===== src/rtl/snd_arbiter_if.sv =====
// Sound-event arbiter bus: timebase enable, event requests, per-event tone
// config, and the granted/tone outputs.
interface snd_arbiter_if #(
  parameter int N  = 3,
  parameter int HW = 10,
  parameter int LW = 16
);
  logic            ce;
  logic [N-1:0]    req;
  logic [N*HW-1:0] half;
  logic [N*LW-1:0] len;
  logic [N-1:0]    grant;
  logic            busy;
  logic            sound;

  modport master (output ce, req, half, len, input grant, busy, sound);
  modport slave  (input ce, req, half, len, output grant, busy, sound);
endinterface


===== src/rtl/snd_arbiter.sv =====
// Fixed-priority sound event arbiter: latches event pulses, plays one square
// tone at a time, lower index preempts higher index.
//
// state | meaning
// IDLE  | no note playing; next edge grants the lowest pending event
// PLAY  | note active; ce advances tone and length counters
module snd_arbiter #(
  parameter int N  = 3,
  parameter int HW = 10,
  parameter int LW = 16
) (
  input logic          clock,
  input logic          reset,
  snd_arbiter_if.slave bus
);
  localparam int IW = (N > 1) ? $clog2(N) : 1;

  typedef enum logic {IDLE, PLAY} state_e;

  state_e        state_q, state_d;
  logic [N-1:0]  pending_q, pending_d;
  logic [N-1:0]  grant_q, grant_d;
  logic [HW-1:0] hcnt_q, hcnt_d;
  logic [HW-1:0] half_q, half_d;
  logic [LW-1:0] lcnt_q, lcnt_d;
  logic [LW-1:0] len_q, len_d;
  logic          sound_q, sound_d;

  logic [IW-1:0] sel;
  logic          sel_vld;
  logic [HW-1:0] sel_half;
  logic [LW-1:0] sel_len;
  logic          preempt;
  logic          retrig;
  logic          start;
  logic          regrant;

  always_comb begin
    sel     = '0;
    sel_vld = 1'b0;
    for (int i = N - 1; i >= 0; i--) begin
      if (pending_q[i]) begin
        sel     = IW'(i);
        sel_vld = 1'b1;
      end
    end
  end

  assign sel_half = bus.half[sel*HW +: HW];
  assign sel_len  = bus.len[sel*LW +: LW];

  // grant_q - 1 on a one-hot vector marks every higher-priority index
  assign preempt = (state_q == PLAY) && (|(pending_q & (grant_q - N'(1))));
  assign retrig  = (state_q == PLAY) && (|(bus.req & grant_q));
  assign start   = sel_vld && ((state_q == IDLE) || preempt);
  assign regrant = start && (sel_len != '0);

  always_comb begin
    state_d   = state_q;
    grant_d   = grant_q;
    hcnt_d    = hcnt_q;
    half_d    = half_q;
    lcnt_d    = lcnt_q;
    len_d     = len_q;
    sound_d   = sound_q;
    pending_d = pending_q | (bus.req & ((state_q == PLAY) ? ~grant_q : '1));

    // A zero-length event is consumed without ever being granted
    if (start) begin
      pending_d[sel] = 1'b0;
    end

    if (regrant) begin
      state_d = PLAY;
      grant_d = N'(1) << sel;
      hcnt_d  = sel_half;
      half_d  = sel_half;
      lcnt_d  = sel_len;
      len_d   = sel_len;
      sound_d = (sel_half != '0);
    end else if (state_q == PLAY) begin
      if (bus.ce && (half_q != '0)) begin
        if (hcnt_q == HW'(1)) begin
          hcnt_d  = half_q;
          sound_d = ~sound_q;
        end else begin
          hcnt_d = hcnt_q - HW'(1);
        end
      end
      if (retrig) begin
        lcnt_d = len_q;
      end else if (bus.ce) begin
        if (lcnt_q == LW'(1)) begin
          state_d = IDLE;
          grant_d = '0;
          sound_d = 1'b0;
          lcnt_d  = '0;
          hcnt_d  = '0;
        end else begin
          lcnt_d = lcnt_q - LW'(1);
        end
      end
    end
  end

  always_ff @(posedge clock) begin
    if (reset) begin
      state_q   <= IDLE;
      pending_q <= '0;
      grant_q   <= '0;
      hcnt_q    <= '0;
      half_q    <= '0;
      lcnt_q    <= '0;
      len_q     <= '0;
      sound_q   <= 1'b0;
    end else begin
      state_q   <= state_d;
      pending_q <= pending_d;
      grant_q   <= grant_d;
      hcnt_q    <= hcnt_d;
      half_q    <= half_d;
      lcnt_q    <= lcnt_d;
      len_q     <= len_d;
      sound_q   <= sound_d;
    end
  end

  assign bus.grant = grant_q;
  assign bus.busy  = |grant_q;
  assign bus.sound = sound_q;
endmodule


===== src/flat_wrapper.sv =====
// flat-port wrapper written by rule: the top's interface ports become plain ports
module snd_arbiter_flat 
#(
  parameter int N  = 3,
  parameter int HW = 10,
  parameter int LW = 16
)
  (clock, reset, bus_ce, bus_req, bus_half, bus_len, bus_grant, bus_busy, bus_sound);
  snd_arbiter_if #(.N(N), .HW(HW), .LW(LW)) bus_i ();
  input logic clock;
  input logic reset;
  input wire logic [$bits(bus_i.ce)-1:0] bus_ce;
  input wire logic [$bits(bus_i.req)-1:0] bus_req;
  input wire logic [$bits(bus_i.half)-1:0] bus_half;
  input wire logic [$bits(bus_i.len)-1:0] bus_len;
  output wire logic [$bits(bus_i.grant)-1:0] bus_grant;
  output wire logic [$bits(bus_i.busy)-1:0] bus_busy;
  output wire logic [$bits(bus_i.sound)-1:0] bus_sound;
  assign bus_i.ce = bus_ce;
  assign bus_i.req = bus_req;
  assign bus_i.half = bus_half;
  assign bus_i.len = bus_len;
  assign bus_grant = bus_i.grant;
  assign bus_busy = bus_i.busy;
  assign bus_sound = bus_i.sound;
  snd_arbiter #(.N(N), .HW(HW), .LW(LW)) u_core (.clock(clock), .reset(reset), .bus(bus_i));
endmodule

===== config.mk =====
export PLATFORM = asap7
export DESIGN_NAME = snd_arbiter_flat
export DESIGN_NICKNAME = d
export VERILOG_FILES = /design/src/rtl/snd_arbiter_if.sv /design/src/rtl/snd_arbiter.sv /design/src/flat_wrapper.sv
export SDC_FILE = /design/constraint.sdc
export NUM_CORES = 1
export LEC_CHECK = 0
export ABC_CLOCK_PERIOD_IN_PS = 400
export BUFFER_PORTS_ARGS = -buffer_cell BUFx2_ASAP7_75t_R
export CAP_MARGIN = 20
export CORE_ASPECT_RATIO = 1.5
export CORE_MARGIN = 1
export CORE_UTILIZATION = 55
export CORNER = TC
export DETAILED_ROUTE_END_ITERATION = 8
export GPL_ROUTABILITY_DRIVEN = 0
export PLACE_DENSITY = 0.77
export SLEW_MARGIN = 40
export SYNTH_ARGS = -nofsm -noshare
export SYNTH_HDL_FRONTEND = slang
export SYNTH_SLANG_ARGS = --single-unit

===== constraint.sdc =====
# times in ps, capacitances in fF
create_clock -name clock -period 400 [get_ports clock]
set_input_delay 60 -clock clock [delete_from_list [all_inputs] [get_ports clock]]
set_output_delay 60 -clock clock [all_outputs]
set_load 1 [all_outputs]

* Word-level counts from Yosys, hierarchy flattened *
Index checks and enable logic that the tools add are counted.

word-level totals
  flip-flop bits (word level) = 60
  latch bits = 0
  memory bits (writable) = 0
  bits in read-only memories = 0
  input bits = 84
  output and inout port bits = 5
  logic and storage cells = 87
  memories = 0

operators by class
  add/sub/neg operators = 3
  multiply operators = 1
  div/mod/pow operators = 0
  order comparisons = 2
  equality and inequality tests = 3
  shifts and indexed selects = 3
  mux-type cells = 39
  bitwise logic cells = 9
  reductions and logical operators = 19

operators by type and width
  cell                     number
  $mux W16                 5
  $mux W10                 7
  $shiftx A48 B7 Y16       1
  $shiftx A30 B7 Y10       1
  $mux W3                  7
  $reduce_bool A10 Y1      2
  $eq A16 B1 Y1 const B    1
  $mux W1                  16
  $reduce_bool A16 Y1      1
  $sub A16 B1 Y16 const B  1
  $and A3 B3 Y3            4
  $eq A10 B1 Y1 const B    1
  $sub A10 B1 Y10 const B  1
  $reduce_or A3 Y1         3
  $logic_and A1 B1 Y1      6
  $mux W2                  3
  $not A3 Y3               2
  $reduce_bool A2 Y1       3
  $mul A2 B3 Y5 const B    1
  $reduce_and A4 Y1        1
  $lt A2 B3 Y1 const B     1
  $or A3 B3 Y3             1
  $reduce_bool A3 Y1       1
  $shl A1 B2 Y3 const A    1
  7 further kinds          8

* Longest topological paths before layout *
Gate-level depths: netlist (run 1).

  word-level depth = 10
  gate-level depth with buffers = 11
  depth with buffers taken out = 7

* Least setup slack after synthesis (run 1) *
OpenSTA, ideal clock, no wires.

  kind = register to register
  start = register u_core.pending_q[2]
  end = register u_core.len_q[7]
  setup time = 21.5 ps
  arrival time = 353.4 ps
  data required time = 378.5 ps
  setup slack = 25.1 ps
  stages on the path, launching flop included = 11
  buffers on the path = 3
  period minus slack after synthesis = 374.9 ps
  cells stage by stage = DFFHQNx1 AND2x4 BUFx2 AO32x1 OR4x1 OR4x1 OA21x2 BUFx4f BUFx4f OR2x2 AOI21x1

between the ends
  cells in the longest elaborated chain, start to end = 6
  elaborated cells between the ends (all ways) = 14
  those cells by class = shift (1); mux (6); bitwise (1); reduce/logical (6)

ends and longest elaborated chain
  item                                                        line                                  text
  start, declared                                             snd_arbiter.sv:21                     logic [N-1:0] pending_q, pending_d;
  start signal, assigned                                      snd_arbiter.sv:118                    pending_q <= pending_d;
  $mux W2 or $and A3 B3 Y3 (tied branches)                    snd_arbiter.sv:42, snd_arbiter.sv:53
  $mux W2 or $reduce_or A3 Y1 (tied branches)                 snd_arbiter.sv:42, snd_arbiter.sv:53
  $mux W2 or $logic_and A1 B1 Y1 (tied branches)              snd_arbiter.sv:42, snd_arbiter.sv:53
  $shiftx A48 B7 Y16 or $logic_or A1 B1 Y1 (tied branches)    snd_arbiter.sv:50, snd_arbiter.sv:55
  $reduce_bool A16 Y1 or $logic_and A1 B1 Y1 (tied branches)  snd_arbiter.sv:56, snd_arbiter.sv:55
  $logic_and A1 B1 Y1                                         snd_arbiter.sv:56                     assign regrant = start && (sel_len != '0);
  end signal, assigned                                        snd_arbiter.sv:123                    len_q <= len_d;
  end, declared                                               snd_arbiter.sv:26                     logic [LW-1:0] len_q, len_d;

Parallel ways exist; a longest one is shown, timed or not.
A chain may end at the register's enable or synchronous reset.

* Worst setup path in the final report (run 1) *
  start = register u_core.pending_q[0]
  end = register u_core.hcnt_q[0]

between the ends
  cells in the longest elaborated chain, start to end = 7
  elaborated cells between the ends (all ways) = 14
  those cells by class = mul (1); shift (2); mux (3); bitwise (1); reduce/logical (7)

ends and longest elaborated chain
  item                                                                   line                text
  parallel branches: the longest is 7 deep, another holds $mul A2 B3 Y5  -
  end signal, assigned                                                   snd_arbiter.sv:120  hcnt_q <= hcnt_d;
  end, declared                                                          snd_arbiter.sv:23   logic [HW-1:0] hcnt_q, hcnt_d;

Several ways; the timed one is not identified.

==> results of run 1 <==
[sequential cells by signal (all words and copies together) (netlist names)]
register,cells
u_core.half_q,10
u_core.len_q,16
u_core.lcnt_q,16
u_core.bus.grant,3
u_core.bus.sound,1
u_core.hcnt_q,10
u_core.state_q,1
u_core.pending_q,3
[repair_timing]
action | CTS | global route
hold buffers | 0 | 0
resized for setup | 0 | 3
setup buffers | 0 | 1
setup endpoints to repair | 0 | 20
[synthesized netlist by cell type, types with 2 or more instances]
cell type  instances  area, um^2
DFFHQNx1          60       17.50
AND2x2            44       3.849
AO32x1            40       4.666
BUFx2             31       2.260
INVx1             30       1.312
AOI21x1           29       3.383
OA211x2           24       2.799
OA21x2            22       2.245
OA22x2            21       3.062
AND3x1            19       1.662
OAI21x1           19       2.216
OR3x1             19       1.662
NOR2x1            18       1.575
XNOR2x2           17       2.726
NAND2x1           16       1.400
AO221x1           14       2.041
OR2x2             14       1.225
OR4x1             12       1.225
AND4x1            11       1.123
AO21x1            10      0.8748
AO22x1             6      0.7873
BUFx4f             5      0.5832
AND5x1             4      0.4666
BUFx3              4      0.3499
XOR2x2             4      0.6415
AOI211x1           3      0.5249
OR5x1              3      0.3499
BUFx6f             2      0.2916
NAND3x1            2      0.3208
OA31x2             2      0.4374
OAI22x1            2      0.2916
[where the power goes]
part	internal, mW	total [mW]	switching [mW]
logic	0.172	0.332	0.160
registers	0.227	0.260	0.0326
clock network	0.0633	0.127	0.0634
total	0.462	0.719	0.256
[kinds of logic (layout without fill, tap and decap cells)]
kind of cell / count (synthesis) / count (layout) / synth area share, %
xor gates and xnor gates: 21 / 21 / 5.222
DFF: 60 / 60 / 27.12
AOI/OAI and AO/OA: 193 / 193 / 36.44
and+or+nand+nor: 165 / 165 / 23.69
buffers and inverters: 73 / 152 / 7.527
[cell usage in the layout, fill, tap and decap left out, drive strengths merged, types with 6 or more instances in the layout]
cell type | synthesis | routed
BUF | 42 | 120
DFFHQN | 60 | 60
AND2 | 45 | 45
AO32 | 40 | 40
INV | 31 | 32
AOI21 | 29 | 29
OA211 | 24 | 24
OA21 | 22 | 22
OA22 | 21 | 21
OAI21 | 19 | 19
OR3 | 19 | 19
AND3 | 19 | 19
NOR2 | 18 | 18
XNOR2 | 17 | 17
NAND2 | 16 | 16
OR2 | 14 | 14
AO221 | 14 | 14
OR4 | 12 | 12
AND4 | 12 | 12
AO21 | 10 | 10
AO22 | 6 | 6
[routing by layer]
| metal | track usage, % | vias to the layer above | routed length, um | part of all wire (%) |
|---|---|---|---|---|
| M7 | 0 | - | 0 | 0 |
| M6 | 0 | 0 | 0 | 0 |
| M5 | 5.189 | 0 | 109 | 6.8 |
| M4 | 2.052 | 95 | 113 | 7.0 |
| M3 | 27.44 | 364 | 893 | 56 |
| M2 | 21.33 | 2934 | 493 | 31 |
| M1 | - | 2088 | - | - |
[worst register-to-register path, stage delays in order, from the launching register on]
cell,delay (ps)
DFFHQNx1,63
BUFx6f,33
AND2x2,35
AO32x1,35
OR4x1,40
OR4x1,48
OAI21x1,22
BUFx6f,25
BUFx3,28
AND4x1,30
AO221x1,21
[layout make-up]
class                           count  area (um^2)
Fill cell                         656        40.39
Clock buffer                       13        1.429
Sequential cell                    60        17.50
Inverter                           31        1.385
Timing Repair Buffer              107        8.340
Multi-Input combinational cell    379        42.17
Clock inverter                      1      0.07290
Tap cell                           96        2.799
[per-stage QoR]
| stage | cell area (um^2) | power, mW | setup slack [ps] | util (%) |
|---|---|---|---|---|
| 5_1_grt | 73.69 | 0.7381 | 1.428 | 64.60 |
| 6_report | 73.69 | 0.7189 | 6.099 | 64.60 |
| 4_1_cts | 73.54 | 0.7148 | 9.379 | 64.47 |
| 3_3_place_gp | 72.04 | 0.5902 | 14.74 | 63.15 |
| 3_5_place_dp | 72.04 | 0.5946 | 9.001 | 63.15 |
| 2_1_floorplan | 64.50 | 0.5473 | 25.07 | - |
[how the worst max path moves through the flow]
stage / startpoint / end / depth (start not counted)
floorplan: u_core.pending_q[2] / u_core.len_q[7] / 10
global placement: u_core.pending_q[0] / u_core.hcnt_q[0] / 8
detailed placement: u_core.pending_q[0] / u_core.hcnt_q[3] / 8
CTS: u_core.pending_q[0] / u_core.hcnt_q[0] / 8
global route: u_core.pending_q[0] / u_core.hcnt_q[0] / 10
finish: u_core.pending_q[0] / u_core.hcnt_q[0] / 10
==> report_table.html, run 1 <==
<table>
<tr><th>Metric</th><th>Value</th></tr>
<tr><th colspan="2">Timing</th></tr>
<tr><td>Worst slew margin</td><td>61.95%</td></tr>
<tr><td>Clock skew after layout</td><td>4.288 ps</td></tr>
<tr><td>Unrepaired setup endpoints after global routing</td><td>false</td></tr>
<tr><td>Number of slew-limit violations in the final report</td><td>0</td></tr>
<tr><td>Endpoints failing setup</td><td>0</td></tr>
<tr><td>Share of the clock period used by the worst path after layout</td><td>98.48%</td></tr>
<tr><td>Slew at the pin closest to its max-slew limit</td><td>121.8 ps</td></tr>
<tr><td>Post-route setup TNS</td><td>0 ps</td></tr>
<tr><td>Hold Vio Cnt, Final</td><td>0</td></tr>
<tr><td>Worst hold slack after final layout</td><td>42.76 ps</td></tr>
<tr><td>Achievable clock frequency</td><td>2539 MHz</td></tr>
<tr><td>Final Critical Period</td><td>393.9 ps</td></tr>
<tr><th colspan="2">Clocking</th></tr>
<tr><td>CTS tree</td><td>done</td></tr>
<tr><td>CTS Root Buffer Type</td><td>BUFx4</td></tr>
<tr><td>Clock insertion delay at the later pin of the skew report</td><td>62 ps</td></tr>
<tr><td>Buffers from clock root to sink, at most</td><td>2</td></tr>
<tr><td>Clock buffer count from CTS</td><td>9</td></tr>
<tr><td># clock sinks</td><td>60</td></tr>
<tr><td>CTS H-Tree Depth</td><td>3</td></tr>
<tr><td>Clock edge transition at the registers on the reported setup and hold paths</td><td>21 ps</td></tr>
<tr><th colspan="2">Setup path</th></tr>
<tr><td>Cell type of the slowest stage on the worst timing path</td><td>DFFHQNx1</td></tr>
<tr><td>Slowest Stage Delay on Critical Path</td><td>63 ps</td></tr>
<tr><td>Cells along the critical path</td><td>BUFx6f, AND2x2, AO32x1, OR4x1, OR4x1, OAI21x1, BUFx6f, BUFx3, AND4x1, AO221x1</td></tr>
<tr><td>Arrival time reported for the critical path endpoint</td><td>442 ps</td></tr>
<tr><td>Critical path launch point type</td><td>flip-flop</td></tr>
<tr><td>Cell family with the largest share of critical-path delay</td><td>simple AND/OR/NAND/NOR gates</td></tr>
<tr><td>Worst-case reg-to-reg path depth</td><td>10</td></tr>
<tr><td>Buffering stage count on the worst path with inverters included</td><td>3</td></tr>
<tr><td>Startpoint of the most critical register-to-register path</td><td>u_core.pending_q[0]</td></tr>
<tr><td>Data required time of the worst path</td><td>448 ps</td></tr>
<tr><td>Capturing point of the worst reg2reg path</td><td>u_core.hcnt_q[0]</td></tr>
<tr><td>Critical path class</td><td>reg2reg</td></tr>
<tr><td>Internal reg-to-reg setup slack</td><td>6 ps</td></tr>
<tr><td>Maximum fanout along the worst path</td><td>32</td></tr>
<tr><td>Crit. End Element</td><td>flip-flop</td></tr>
<tr><th colspan="2">Die</th></tr>
<tr><td>Die outline area</td><td>165.5 um^2</td></tr>
<tr><td>Die boundary width</td><td>10.84 um</td></tr>
<tr><td>Total number of placement rows</td><td>48</td></tr>
<tr><td>Floorplan die height</td><td>15.26 um</td></tr>
<tr><td>Number of primary I/O pins</td><td>89</td></tr>
<tr><td>Starting density of the core</td><td>56.54%</td></tr>
<tr><td>Core ar.</td><td>114.1 um^2</td></tr>
<tr><th colspan="2">Finish</th></tr>
<tr><td>Proportion of layout cells with a drive suffix above 1</td><td>46.53%</td></tr>
<tr><td>Ant. Diodes</td><td>0</td></tr>
<tr><td>Number of standard cells in the final layout excluding fillers</td><td>687</td></tr>
<tr><td>Area Overhead vs Synth</td><td>14.24%</td></tr>
<tr><td>Final layout net count</td><td>672</td></tr>
<tr><th colspan="2">Place</th></tr>
<tr><td>Cell Count Post-Placement</td><td>672</td></tr>
<tr><td>Post-detailed-placement half-perimeter wirelength</td><td>1215 um</td></tr>
<tr><td>IO Port Bufs</td><td>88</td></tr>
<tr><th colspan="2">Detailed routing</th></tr>
<tr><td>Per-cell via count in the routed design</td><td>7.978</td></tr>
<tr><td>Total Routed Length</td><td>1609 um</td></tr>
<tr><td>Wire length per cell after detailed routing</td><td>2.342 um</td></tr>
<tr><td>Residual DRC count</td><td>0</td></tr>
<tr><td>Violation count after the first detailed-route iteration</td><td>133</td></tr>
<tr><td>1st-pass router iterations</td><td>4</td></tr>
<tr><td>Number of vias in the routed layout</td><td>5481</td></tr>
<tr><td>Number of nets still failing antenna checks after routing</td><td>0</td></tr>
<tr><th colspan="2">Worst hold path</th></tr>
<tr><td>Hold Path Sink</td><td>u_core.pending_q[1]</td></tr>
<tr><td>Worst hold path class</td><td>in2reg</td></tr>
<tr><td>Hold Path Cell Cnt</td><td>4</td></tr>
<tr><td>Source of the worst hold timing path</td><td>bus_req[1]</td></tr>
<tr><th colspan="2">GRT</th></tr>
<tr><td>Wire length of the first global-routing pass</td><td>2502 um</td></tr>
<tr><td>Largest net degree at the start of global routing</td><td>33</td></tr>
<tr><td>Vias in the first global route</td><td>5233</td></tr>
<tr><td>Gr usage total</td><td>11.66%</td></tr>
<tr><td>Remaining global-route overflow</td><td>0</td></tr>
<tr><th colspan="2">Synthesis</th></tr>
<tr><td>Synthesized area divided by synthesized cell count</td><td>0.1260 um^2</td></tr>
<tr><td>Share of synthesized area occupied by flip-flops and latches</td><td>27.12%</td></tr>
<tr><td>Synthesized cell area</td><td>64.50 um^2</td></tr>
<tr><td>Net count after synthesis</td><td>596</td></tr>
<tr><td>Seq cells post-synth</td><td>60</td></tr>
<tr><td>Count of distinct cell types in the synthesized netlist</td><td>36</td></tr>
<tr><td>Most common flop cell mapped by yosys</td><td>DFFHQNx1</td></tr>
<tr><td>Yosys warnings</td><td>1</td></tr>
<tr><td>Ys async rst share</td><td>0%</td></tr>
<tr><td>Gate count of the mapped netlist</td><td>512</td></tr>
<tr><th colspan="2">Pwr</th></tr>
<tr><td>Leakage component of the power</td><td>58.67 nW</td></tr>
<tr><td>PD cells</td><td>9756 mW/mm^2</td></tr>
<tr><td>Peak VDD IR</td><td>2372 uV</td></tr>
<tr><th colspan="2">Job</th></tr>
<tr><td>Number of violations of the max-capacitance limit</td><td>0</td></tr>
<tr><th colspan="2">Status</th></tr>
<tr><td>Result of the run</td><td>complete, no violations</td></tr>
</table>
Note: power is estimated with default switching activity, not from simulation.
==> run 2: changes to the inputs <==
- ABC_AREA: not set -> 1
- PLACE_DENSITY: 0.77 -> 0.75
==> run 2 against run 1 <==
Register-to-register slack improved by 7 ps. Global-route usage down 0.66 points. Wire length grew 13%. Critical endpoint is now u_core.hcnt_q[4].
==> report_table.html, run 2 <==
<table>
<tr><th>Metric</th><th>Value</th></tr>
<tr><th colspan="2">Timing</th></tr>
<tr><td>Final Critical Period</td><td>386.5 ps</td></tr>
<tr><td>Slew at the pin closest to its max-slew limit</td><td>84.46 ps</td></tr>
<tr><td>Endpoints failing setup</td><td>0</td></tr>
<tr><td>Number of slew-limit violations in the final report</td><td>0</td></tr>
<tr><td>Share of the clock period used by the worst path after layout</td><td>96.63%</td></tr>
<tr><td>Clock skew after layout</td><td>4.237 ps</td></tr>
<tr><td>Worst slew margin</td><td>73.61%</td></tr>
<tr><td>Hold Vio Cnt, Final</td><td>0</td></tr>
<tr><td>Final Worst Setup Slack</td><td>13.48 ps</td></tr>
<tr><td>Achievable clock frequency</td><td>2587 MHz</td></tr>
<tr><td>Unrepaired setup endpoints after global routing</td><td>false</td></tr>
<tr><td>Post-route setup TNS</td><td>0 ps</td></tr>
<tr><th colspan="2">Setup path</th></tr>
<tr><td>Cell type of the slowest stage on the worst timing path</td><td>DFFHQNx1</td></tr>
<tr><td>Buffering stage count on the worst path with inverters included</td><td>4</td></tr>
<tr><td>Data required time of the worst path</td><td>456 ps</td></tr>
<tr><td>Maximum fanout along the worst path</td><td>24</td></tr>
<tr><td>Cell family with the largest share of critical-path delay</td><td>buffers and inverters</td></tr>
<tr><td>Cells along the critical path</td><td>INVx1, BUFx6f, BUFx3, OAI21x1, OAI21x1, OAI21x1, NOR2x1, NAND2x1, NOR2x1, NAND2x1, AOI21x1, BUFx4f, NAND2x1, AOI21x1</td></tr>
<tr><td>Crit. End Element</td><td>flip-flop</td></tr>
<tr><td>Critical path launch point type</td><td>flip-flop</td></tr>
<tr><td>Slowest Stage Delay on Critical Path</td><td>73 ps</td></tr>
<tr><td>Critical path class</td><td>reg2reg</td></tr>
<tr><td>Arrival time reported for the critical path endpoint</td><td>443 ps</td></tr>
<tr><th colspan="2">Detailed routing</th></tr>
<tr><td>Violation count after the first detailed-route iteration</td><td>73</td></tr>
<tr><td>Number of vias in the routed layout</td><td>6653</td></tr>
<tr><td>Number of nets still failing antenna checks after routing</td><td>0</td></tr>
<tr><td>Residual DRC count</td><td>0</td></tr>
<tr><td>Wire length per cell after detailed routing</td><td>1.821 um</td></tr>
<tr><td>1st-pass router iterations</td><td>2</td></tr>
<tr><td>Per-cell via count in the routed design</td><td>6.666</td></tr>
<tr><td>Total Routed Length</td><td>1817 um</td></tr>
<tr><th colspan="2">Clocking</th></tr>
<tr><td>CTS tree</td><td>done</td></tr>
<tr><td># clock sinks</td><td>60</td></tr>
<tr><td>CTS H-Tree Depth</td><td>3</td></tr>
<tr><td>Buffers from clock root to sink, at most</td><td>2</td></tr>
<tr><td>Number of setup buffers added after CTS</td><td>0</td></tr>
<tr><td>Number of buffers added to fix hold violations after cts</td><td>0</td></tr>
<tr><td>Post-cts gate resize count</td><td>0</td></tr>
<tr><td>Clock buffer count from CTS</td><td>9</td></tr>
<tr><td>CTS Root Buffer Type</td><td>BUFx4</td></tr>
<tr><td>Clock edge transition at the registers on the reported setup and hold paths</td><td>22 ps</td></tr>
<tr><td>Clock insertion delay at the later pin of the skew report</td><td>64 ps</td></tr>
<tr><th colspan="2">Worst hold path</th></tr>
<tr><td>Worst hold path class</td><td>in2reg</td></tr>
<tr><th colspan="2">Finish</th></tr>
<tr><td>Number of standard cells in the final layout excluding fillers</td><td>998</td></tr>
<tr><td>Sequential cell area</td><td>17.51 um^2</td></tr>
<tr><td>Leading cell type in the layout, fill and taps excluded</td><td>INVx1</td></tr>
<tr><td>Area Overhead vs Synth</td><td>15.54%</td></tr>
<tr><td>Proportion of layout cells with a drive suffix above 1</td><td>28.89%</td></tr>
<tr><td>Area of the multi-input gates</td><td>57.93 um^2</td></tr>
<tr><td>Ant. Diodes</td><td>0</td></tr>
<tr><td>Most used cells in the layout excluding fill and tap cells</td><td>128 x INVx1, 100 x OAI21x1, 88 x BUFx2</td></tr>
<tr><td>Top Registers</td><td>u_core.lcnt_q x16, u_core.len_q x16</td></tr>
<tr><td>Final layout net count</td><td>965</td></tr>
<tr><td>Filler cells</td><td>836</td></tr>
<tr><th colspan="2">Place</th></tr>
<tr><td>Post-placement worst setup slack</td><td>17.10 ps</td></tr>
<tr><td>Cell Count Post-Placement</td><td>982</td></tr>
<tr><td>Post-detailed-placement half-perimeter wirelength</td><td>1490 um</td></tr>
<tr><td>IO Port Bufs</td><td>88</td></tr>
<tr><th colspan="2">GRT</th></tr>
<tr><td>Largest net degree at the start of global routing</td><td>32</td></tr>
<tr><td>Wire length of the first global-routing pass</td><td>3064 um</td></tr>
<tr><td>Vias in the first global route</td><td>6792</td></tr>
<tr><td>Gr usage total</td><td>11.00%</td></tr>
<tr><td>Remaining global-route overflow</td><td>0</td></tr>
<tr><th colspan="2">Synthesis</th></tr>
<tr><td>Share of synthesized area occupied by flip-flops and latches</td><td>20.56%</td></tr>
<tr><td>Gate count of the mapped netlist</td><td>776</td></tr>
<tr><td>Yosys warnings</td><td>1</td></tr>
<tr><td>Synth top area cells</td><td>DFFHQNx1 21%, OAI21x1 14%, AOI21x1 11%</td></tr>
<tr><td>Commonest cells in the netlist</td><td>129 x INVx1, 100 x OAI21x1, 87 x NOR2x1</td></tr>
<tr><td>Most common flop cell mapped by yosys</td><td>DFFHQNx1</td></tr>
<tr><td>Net count after synthesis</td><td>860</td></tr>
<tr><td>Synthesized cell area</td><td>85.09 um^2</td></tr>
<tr><td>Count of distinct cell types in the synthesized netlist</td><td>31</td></tr>
<tr><td>Synth area leader</td><td>DFFHQNx1</td></tr>
<tr><td>Ys async rst share</td><td>0%</td></tr>
<tr><td>Seq cells post-synth</td><td>60</td></tr>
<tr><td>Most common cell in the netlist</td><td>INVx1</td></tr>
<tr><td>Synth top area share</td><td>20.56%</td></tr>
<tr><td>Synthesized area divided by synthesized cell count</td><td>0.1097 um^2</td></tr>
<tr><th colspan="2">Pwr</th></tr>
<tr><td>Peak VDD IR</td><td>5459 uV</td></tr>
<tr><td>PD cells</td><td>13320 mW/mm^2</td></tr>
<tr><td>Leakage component of the power</td><td>77.31 nW</td></tr>
<tr><th colspan="2">Job</th></tr>
<tr><td>Number of violations of the max-capacitance limit</td><td>0</td></tr>
<tr><th colspan="2">Die</th></tr>
<tr><td>Starting density of the core</td><td>55.73%</td></tr>
<tr><td>Total number of placement rows</td><td>56</td></tr>
<tr><td>Die boundary width</td><td>12.16 um</td></tr>
<tr><td>Floorplan die height</td><td>17.23 um</td></tr>
<tr><td>Number of primary I/O pins</td><td>89</td></tr>
<tr><td>Die outline area</td><td>209.5 um^2</td></tr>
<tr><td>Core ar.</td><td>152.7 um^2</td></tr>
<tr><th colspan="2">Status</th></tr>
<tr><td>Result of the run</td><td>complete, no violations</td></tr>
</table>
==> run 2: cell count changes after synthesis, moves of 23 or more <==
| cell | change |
|---|---|
| INVx1 | +99 |
| OAI21x1 | +81 |
| AOI21x1 | +49 |
| NOR2x1 | +69 |
| NAND2x1 | +52 |
| AO21x1 | +27 |
| OA211x2 | -23 |
| AO32x1 | -40 |
==> run 2: final cells by class <==
| type | instances | share of cell area, % |
|---|---|---|
| tap | 112 | 3.322 |
| inverter | 131 | 5.932 |
| clock buffer | 12 | 1.705 |
| clock inverter | 4 | 0.3263 |
| timing repair buffer | 138 | 11.98 |
| sequential | 60 | 17.81 |
| multi-input combinational | 541 | 58.92 |
==> run 2: routing by layer <==
metal,vias to the layer above,GRT usage (%),wire length [um]
M7,-,0,0
M6,0,0,0
M5,0,3.206,70
M4,77,2.561,131
M3,319,25.23,1011
M2,3534,21.84,603
M1,2723,-,-
==> run 2: metrics by stage <==
step,hold WS (ps),util [%],power (mW),cell area (um^2)
after floorplan,69.11,-,1.030,85.09
after global placement,71.78,63.03,1.147,96.24
after detailed placement,72.78,63.03,1.157,96.24
after CTS,32.75,64.34,1.310,98.24
after global routing,31.20,64.39,1.360,98.31
final,34.83,64.39,1.310,98.31
==> run 2: path summary, 6_finish.rpt <==
| check | cells after the start | to | start | slack (ps) |
|---|---|---|---|---|
| setup / recovery | 14 | u_core.hcnt_q[4] | u_core.pending_q[0] | 13 |
| hold / removal | 3 | u_core.pending_q[0] | bus_req[0] | 35 |
| setup reg to reg | 14 | u_core.hcnt_q[4] | u_core.pending_q[0] | 13 |
| hold reg to reg | 3 | u_core.lcnt_q[11] | u_core.lcnt_q[11] | 73 |
==> run 2: report_power, final <==
part	switching, mW	internal [mW]
clock network	0.0727	0.0846
logic	0.470	0.363
registers	0.0527	0.267
==> run 2: cells by family (layout without fill, tap and decap cells) <==
| logic type | count (synthesis) | after routing | synth area share [%] |
|---|---|---|---|
| simple gates | 249 | 249 | 28.62 |
| flops | 60 | 60 | 20.56 |
| xor+xnor | 14 | 14 | 2.639 |
| buf+inv | 175 | 285 | 11.36 |
| compound gates | 278 | 278 | 36.82 |
==> run 2: worst reg2reg max path, delay by kind of cell, from the launching register on <==
family	cells	stage delay [ps]
simple gates	5	105
compound gates	5	71
buf+inv	4	132
flops	1	73
==> run 3: changes to the inputs <==
- CELL_PAD_IN_SITES_DETAIL_PLACEMENT: not set -> 2
- CELL_PAD_IN_SITES_GLOBAL_PLACEMENT: not set -> 2
- CORE_UTILIZATION: 55 -> 37
- PLACE_DENSITY: 0.75 -> 0.8
==> run 3 against run 2 <==
Highest routed layer unchanged. Sequential share of layout area shrank 0.76 points. Global-route usage shrank 1.5 points. Count of clock-buffer cells in the layout grew 2. Sequential power is essentially flat. Combinational power grew 8.8%. Register-to-register slack lost 12 ps. Non-clock buffer count grew 18. Final cell count grew 4.2%. Largest cell class unchanged.
==> report_table.html, run 3 (synthesis results as in run 2) <==
<table>
<tr><th>Metric</th><th>Value</th></tr>
<tr><th colspan="2">Detailed routing</th></tr>
<tr><td>Residual DRC count</td><td>0</td></tr>
<tr><td>Number of vias in the routed layout</td><td>6736</td></tr>
<tr><td>Total Routed Length</td><td>2343 um</td></tr>
<tr><td>Wire length per cell after detailed routing</td><td>2.253 um</td></tr>
<tr><td>1st-pass router iterations</td><td>2</td></tr>
<tr><td>Number of nets still failing antenna checks after routing</td><td>0</td></tr>
<tr><td>Per-cell via count in the routed design</td><td>6.477</td></tr>
<tr><td>Violation count after the first detailed-route iteration</td><td>54</td></tr>
<tr><th colspan="2">Die</th></tr>
<tr><td>Core ar.</td><td>226.0 um^2</td></tr>
<tr><td>Die boundary width</td><td>14.38 um</td></tr>
<tr><td>Die outline area</td><td>295.8 um^2</td></tr>
<tr><td>Floorplan die height</td><td>20.57 um</td></tr>
<tr><td>Total number of placement rows</td><td>68</td></tr>
<tr><td>Number of primary I/O pins</td><td>89</td></tr>
<tr><td>Starting density of the core</td><td>37.64%</td></tr>
<tr><th colspan="2">Timing</th></tr>
<tr><td>Endpoints failing setup</td><td>0</td></tr>
<tr><td>Share of the clock period used by the worst path after layout</td><td>99.62%</td></tr>
<tr><td>Slew at the pin closest to its max-slew limit</td><td>112.1 ps</td></tr>
<tr><td>Achievable clock frequency</td><td>2510 MHz</td></tr>
<tr><td>Final Critical Period</td><td>398.5 ps</td></tr>
<tr><td>Hold Vio Cnt, Final</td><td>0</td></tr>
<tr><td>Unrepaired setup endpoints after global routing</td><td>true</td></tr>
<tr><td>Number of slew-limit violations in the final report</td><td>0</td></tr>
<tr><td>Worst slew margin</td><td>64.97%</td></tr>
<tr><td>Clock skew after layout</td><td>5.046 ps</td></tr>
<tr><th colspan="2">Setup path</th></tr>
<tr><td>Cell type of the slowest stage on the worst timing path</td><td>DFFHQNx2</td></tr>
<tr><td>Critical path class</td><td>reg2reg</td></tr>
<tr><td>Startpoint of the most critical register-to-register path</td><td>u_core.pending_q[1]</td></tr>
<tr><td>Crit. End Element</td><td>flip-flop</td></tr>
<tr><td>Internal reg-to-reg setup slack</td><td>2 ps</td></tr>
<tr><td>Critical Path Source</td><td>u_core.pending_q[1]</td></tr>
<tr><td>Capturing point of the worst reg2reg path</td><td>u_core.lcnt_q[2]</td></tr>
<tr><td>Most numerous cell on the critical path</td><td>OAI21x1</td></tr>
<tr><td>Critical path launch point type</td><td>flip-flop</td></tr>
<tr><td>Data required time of the worst path</td><td>450 ps</td></tr>
<tr><td>Timing endpoint of the critical path</td><td>u_core.lcnt_q[2]</td></tr>
<tr><td>Slowest Stage Delay on Critical Path</td><td>78 ps</td></tr>
<tr><td>Cells along the critical path</td><td>BUFx10, OAI21x1, OAI21x1, AOI21x1, NAND2x1, NOR2x1, NAND2x1, OAI21x1, BUFx6f, NAND2x2, BUFx6f, BUFx3, AOI21x1</td></tr>
<tr><td>Arrival time reported for the critical path endpoint</td><td>448 ps</td></tr>
<tr><td>Worst-case reg-to-reg path depth</td><td>13</td></tr>
<tr><td>Maximum fanout along the worst path</td><td>28</td></tr>
<tr><th colspan="2">Clocking</th></tr>
<tr><td>CTS Root Buffer Type</td><td>BUFx4</td></tr>
<tr><td>Clock insertion delay at the later pin of the skew report</td><td>65 ps</td></tr>
<tr><td># clock sinks</td><td>60</td></tr>
<tr><td>Buffers from clock root to sink, at most</td><td>2</td></tr>
<tr><td>CTS H-Tree Depth</td><td>3</td></tr>
<tr><td>Clock buffer count from CTS</td><td>9</td></tr>
<tr><td>Clock edge transition at the registers on the reported setup and hold paths</td><td>24 ps</td></tr>
<tr><td>Number of buffers added to fix hold violations after cts</td><td>0</td></tr>
<tr><td>CTS tree</td><td>done</td></tr>
<tr><th colspan="2">Pwr</th></tr>
<tr><td>PD cells</td><td>13820 mW/mm^2</td></tr>
<tr><td>Peak VDD IR</td><td>2753 uV</td></tr>
<tr><td>Leakage component of the power</td><td>82.79 nW</td></tr>
<tr><td>Design Power</td><td>1.420 mW</td></tr>
<tr><th colspan="2">Finish</th></tr>
<tr><td>Area Overhead vs Synth</td><td>20.80%</td></tr>
<tr><td>Proportion of layout cells with a drive suffix above 1</td><td>32.52%</td></tr>
<tr><td>Ant. Diodes</td><td>0</td></tr>
<tr><td>Leading cell type in the layout, fill and taps excluded</td><td>INVx1</td></tr>
<tr><td>Final layout net count</td><td>983</td></tr>
<tr><td>Layout Cell Area excl Fill</td><td>102.8 um^2</td></tr>
<tr><td>Top Registers</td><td>u_core.lcnt_q x16, u_core.len_q x16</td></tr>
<tr><td>Most used cells in the layout excluding fill and tap cells</td><td>127 x INVx1, 100 x OAI21x1, 88 x BUFx2</td></tr>
<tr><th colspan="2">Job</th></tr>
<tr><td>Number of violations of the max-capacitance limit</td><td>0</td></tr>
<tr><th colspan="2">GRT</th></tr>
<tr><td>Remaining global-route overflow</td><td>0</td></tr>
<tr><td>Vias in the first global route</td><td>7134</td></tr>
<tr><td>Largest net degree at the start of global routing</td><td>31</td></tr>
<tr><td>Gr usage total</td><td>9.523%</td></tr>
<tr><td>Wire length of the first global-routing pass</td><td>3634 um</td></tr>
<tr><th colspan="2">Place</th></tr>
<tr><td>IO Port Bufs</td><td>88</td></tr>
<tr><td>Instance area after placement</td><td>97.82 um^2</td></tr>
<tr><td>Post-detailed-placement half-perimeter wirelength</td><td>1863 um</td></tr>
<tr><th colspan="2">Worst hold path</th></tr>
<tr><td>Worst hold path class</td><td>in2reg</td></tr>
<tr><td>Hold Path Cell Cnt</td><td>3</td></tr>
<tr><th colspan="2">Status</th></tr>
<tr><td>Result of the run</td><td>complete, no violations</td></tr>
</table>
## run 3: cell types whose count changed in the layout (fill, tap and decap cells not counted), moves of 2 or more
cell and delta:
BUFx4f -2, BUFx6f -3, BUFx12f +2, INVx3 -2
NOR2x2 +17, BUFx10 +5, NOR2x1 -17, BUFx3 +16
## run 3: worst min-delay path by stage
stage                                 start             endpoint  slack, ps
after CTS                        bus_req[0]  u_core.pending_q[0]         34
after global routing             bus_req[0]  u_core.pending_q[0]         30
after detailed placement   u_core.len_q[14]     u_core.len_q[14]         76
final                            bus_req[0]  u_core.pending_q[0]         33
after floorplan           u_core.lcnt_q[15]    u_core.lcnt_q[15]         69
after global placement     u_core.lcnt_q[9]     u_core.lcnt_q[9]         73
## run 3: stage by stage
step | utilization (%) | setup TNS (ps) | hold slack (ps) | instances | setup WS (ps)
floorplan | - | 0 | 69.11 | 776 | 2.053
global placement | 43.27 | 0 | 72.81 | 1014 | 10.59
detailed placement | 43.27 | -0.3123 | 76.33 | 1014 | -0.3123
CTS | 44.41 | 0 | 34.27 | 1031 | 0.7957
global route | 45.47 | -86.36 | 29.94 | 1040 | -7.673
finish | 45.47 | 0 | 32.82 | 1040 | 1.528
## run 3: report_power, final
| part | internal (mW) | switching (mW) | leakage (nW) |
|---|---|---|---|
| sequential | 0.267 | 0.0545 | 13.7 |
| clock | 0.118 | 0.0741 | 3.46 |
| combinational | 0.397 | 0.509 | 65.7 |
| total | 0.782 | 0.638 | 82.8 |
## run 3: final cells by class
cell class / instances / area, um^2
inverters: 131 / 5.876
clock inverters: 2 / 0.1750
clock buffers: 14 / 2.318
flip-flops and latches: 60 / 17.53
fillers: 1556 / 123.3
well taps: 136 / 3.966
repair buffers: 156 / 13.95
multi-input cells: 541 / 58.98
## run 3: routing by layer
layer | up-vias | GRT usage (%) | wire [um]
M1 | 2759 | - | -
M4 | 73 | 1.633 | 82
M6 | 0 | 0 | 0
M2 | 3732 | 17.33 | 782
M5 | 0 | 2.562 | 68
M3 | 172 | 23.69 | 1409
M7 | - | 0 | 0
## run 3: critical path, delay by kind of cell, from the launching register on
kind | cells | cell delay (ps)
AO/OA/AOI/OAI | 5 | 111
buffers and inverters | 4 | 120
flip-flops | 1 | 78
AND/OR/NAND/NOR | 4 | 55
## run 3: repair_timing
item	CTS	global route
endpoints found under the setup margin	3	56
setup buffers	1	6
pin swaps	0	5
cloned	0	3
gates resized for setup	0	33
endpoints found under the hold margin	0	0
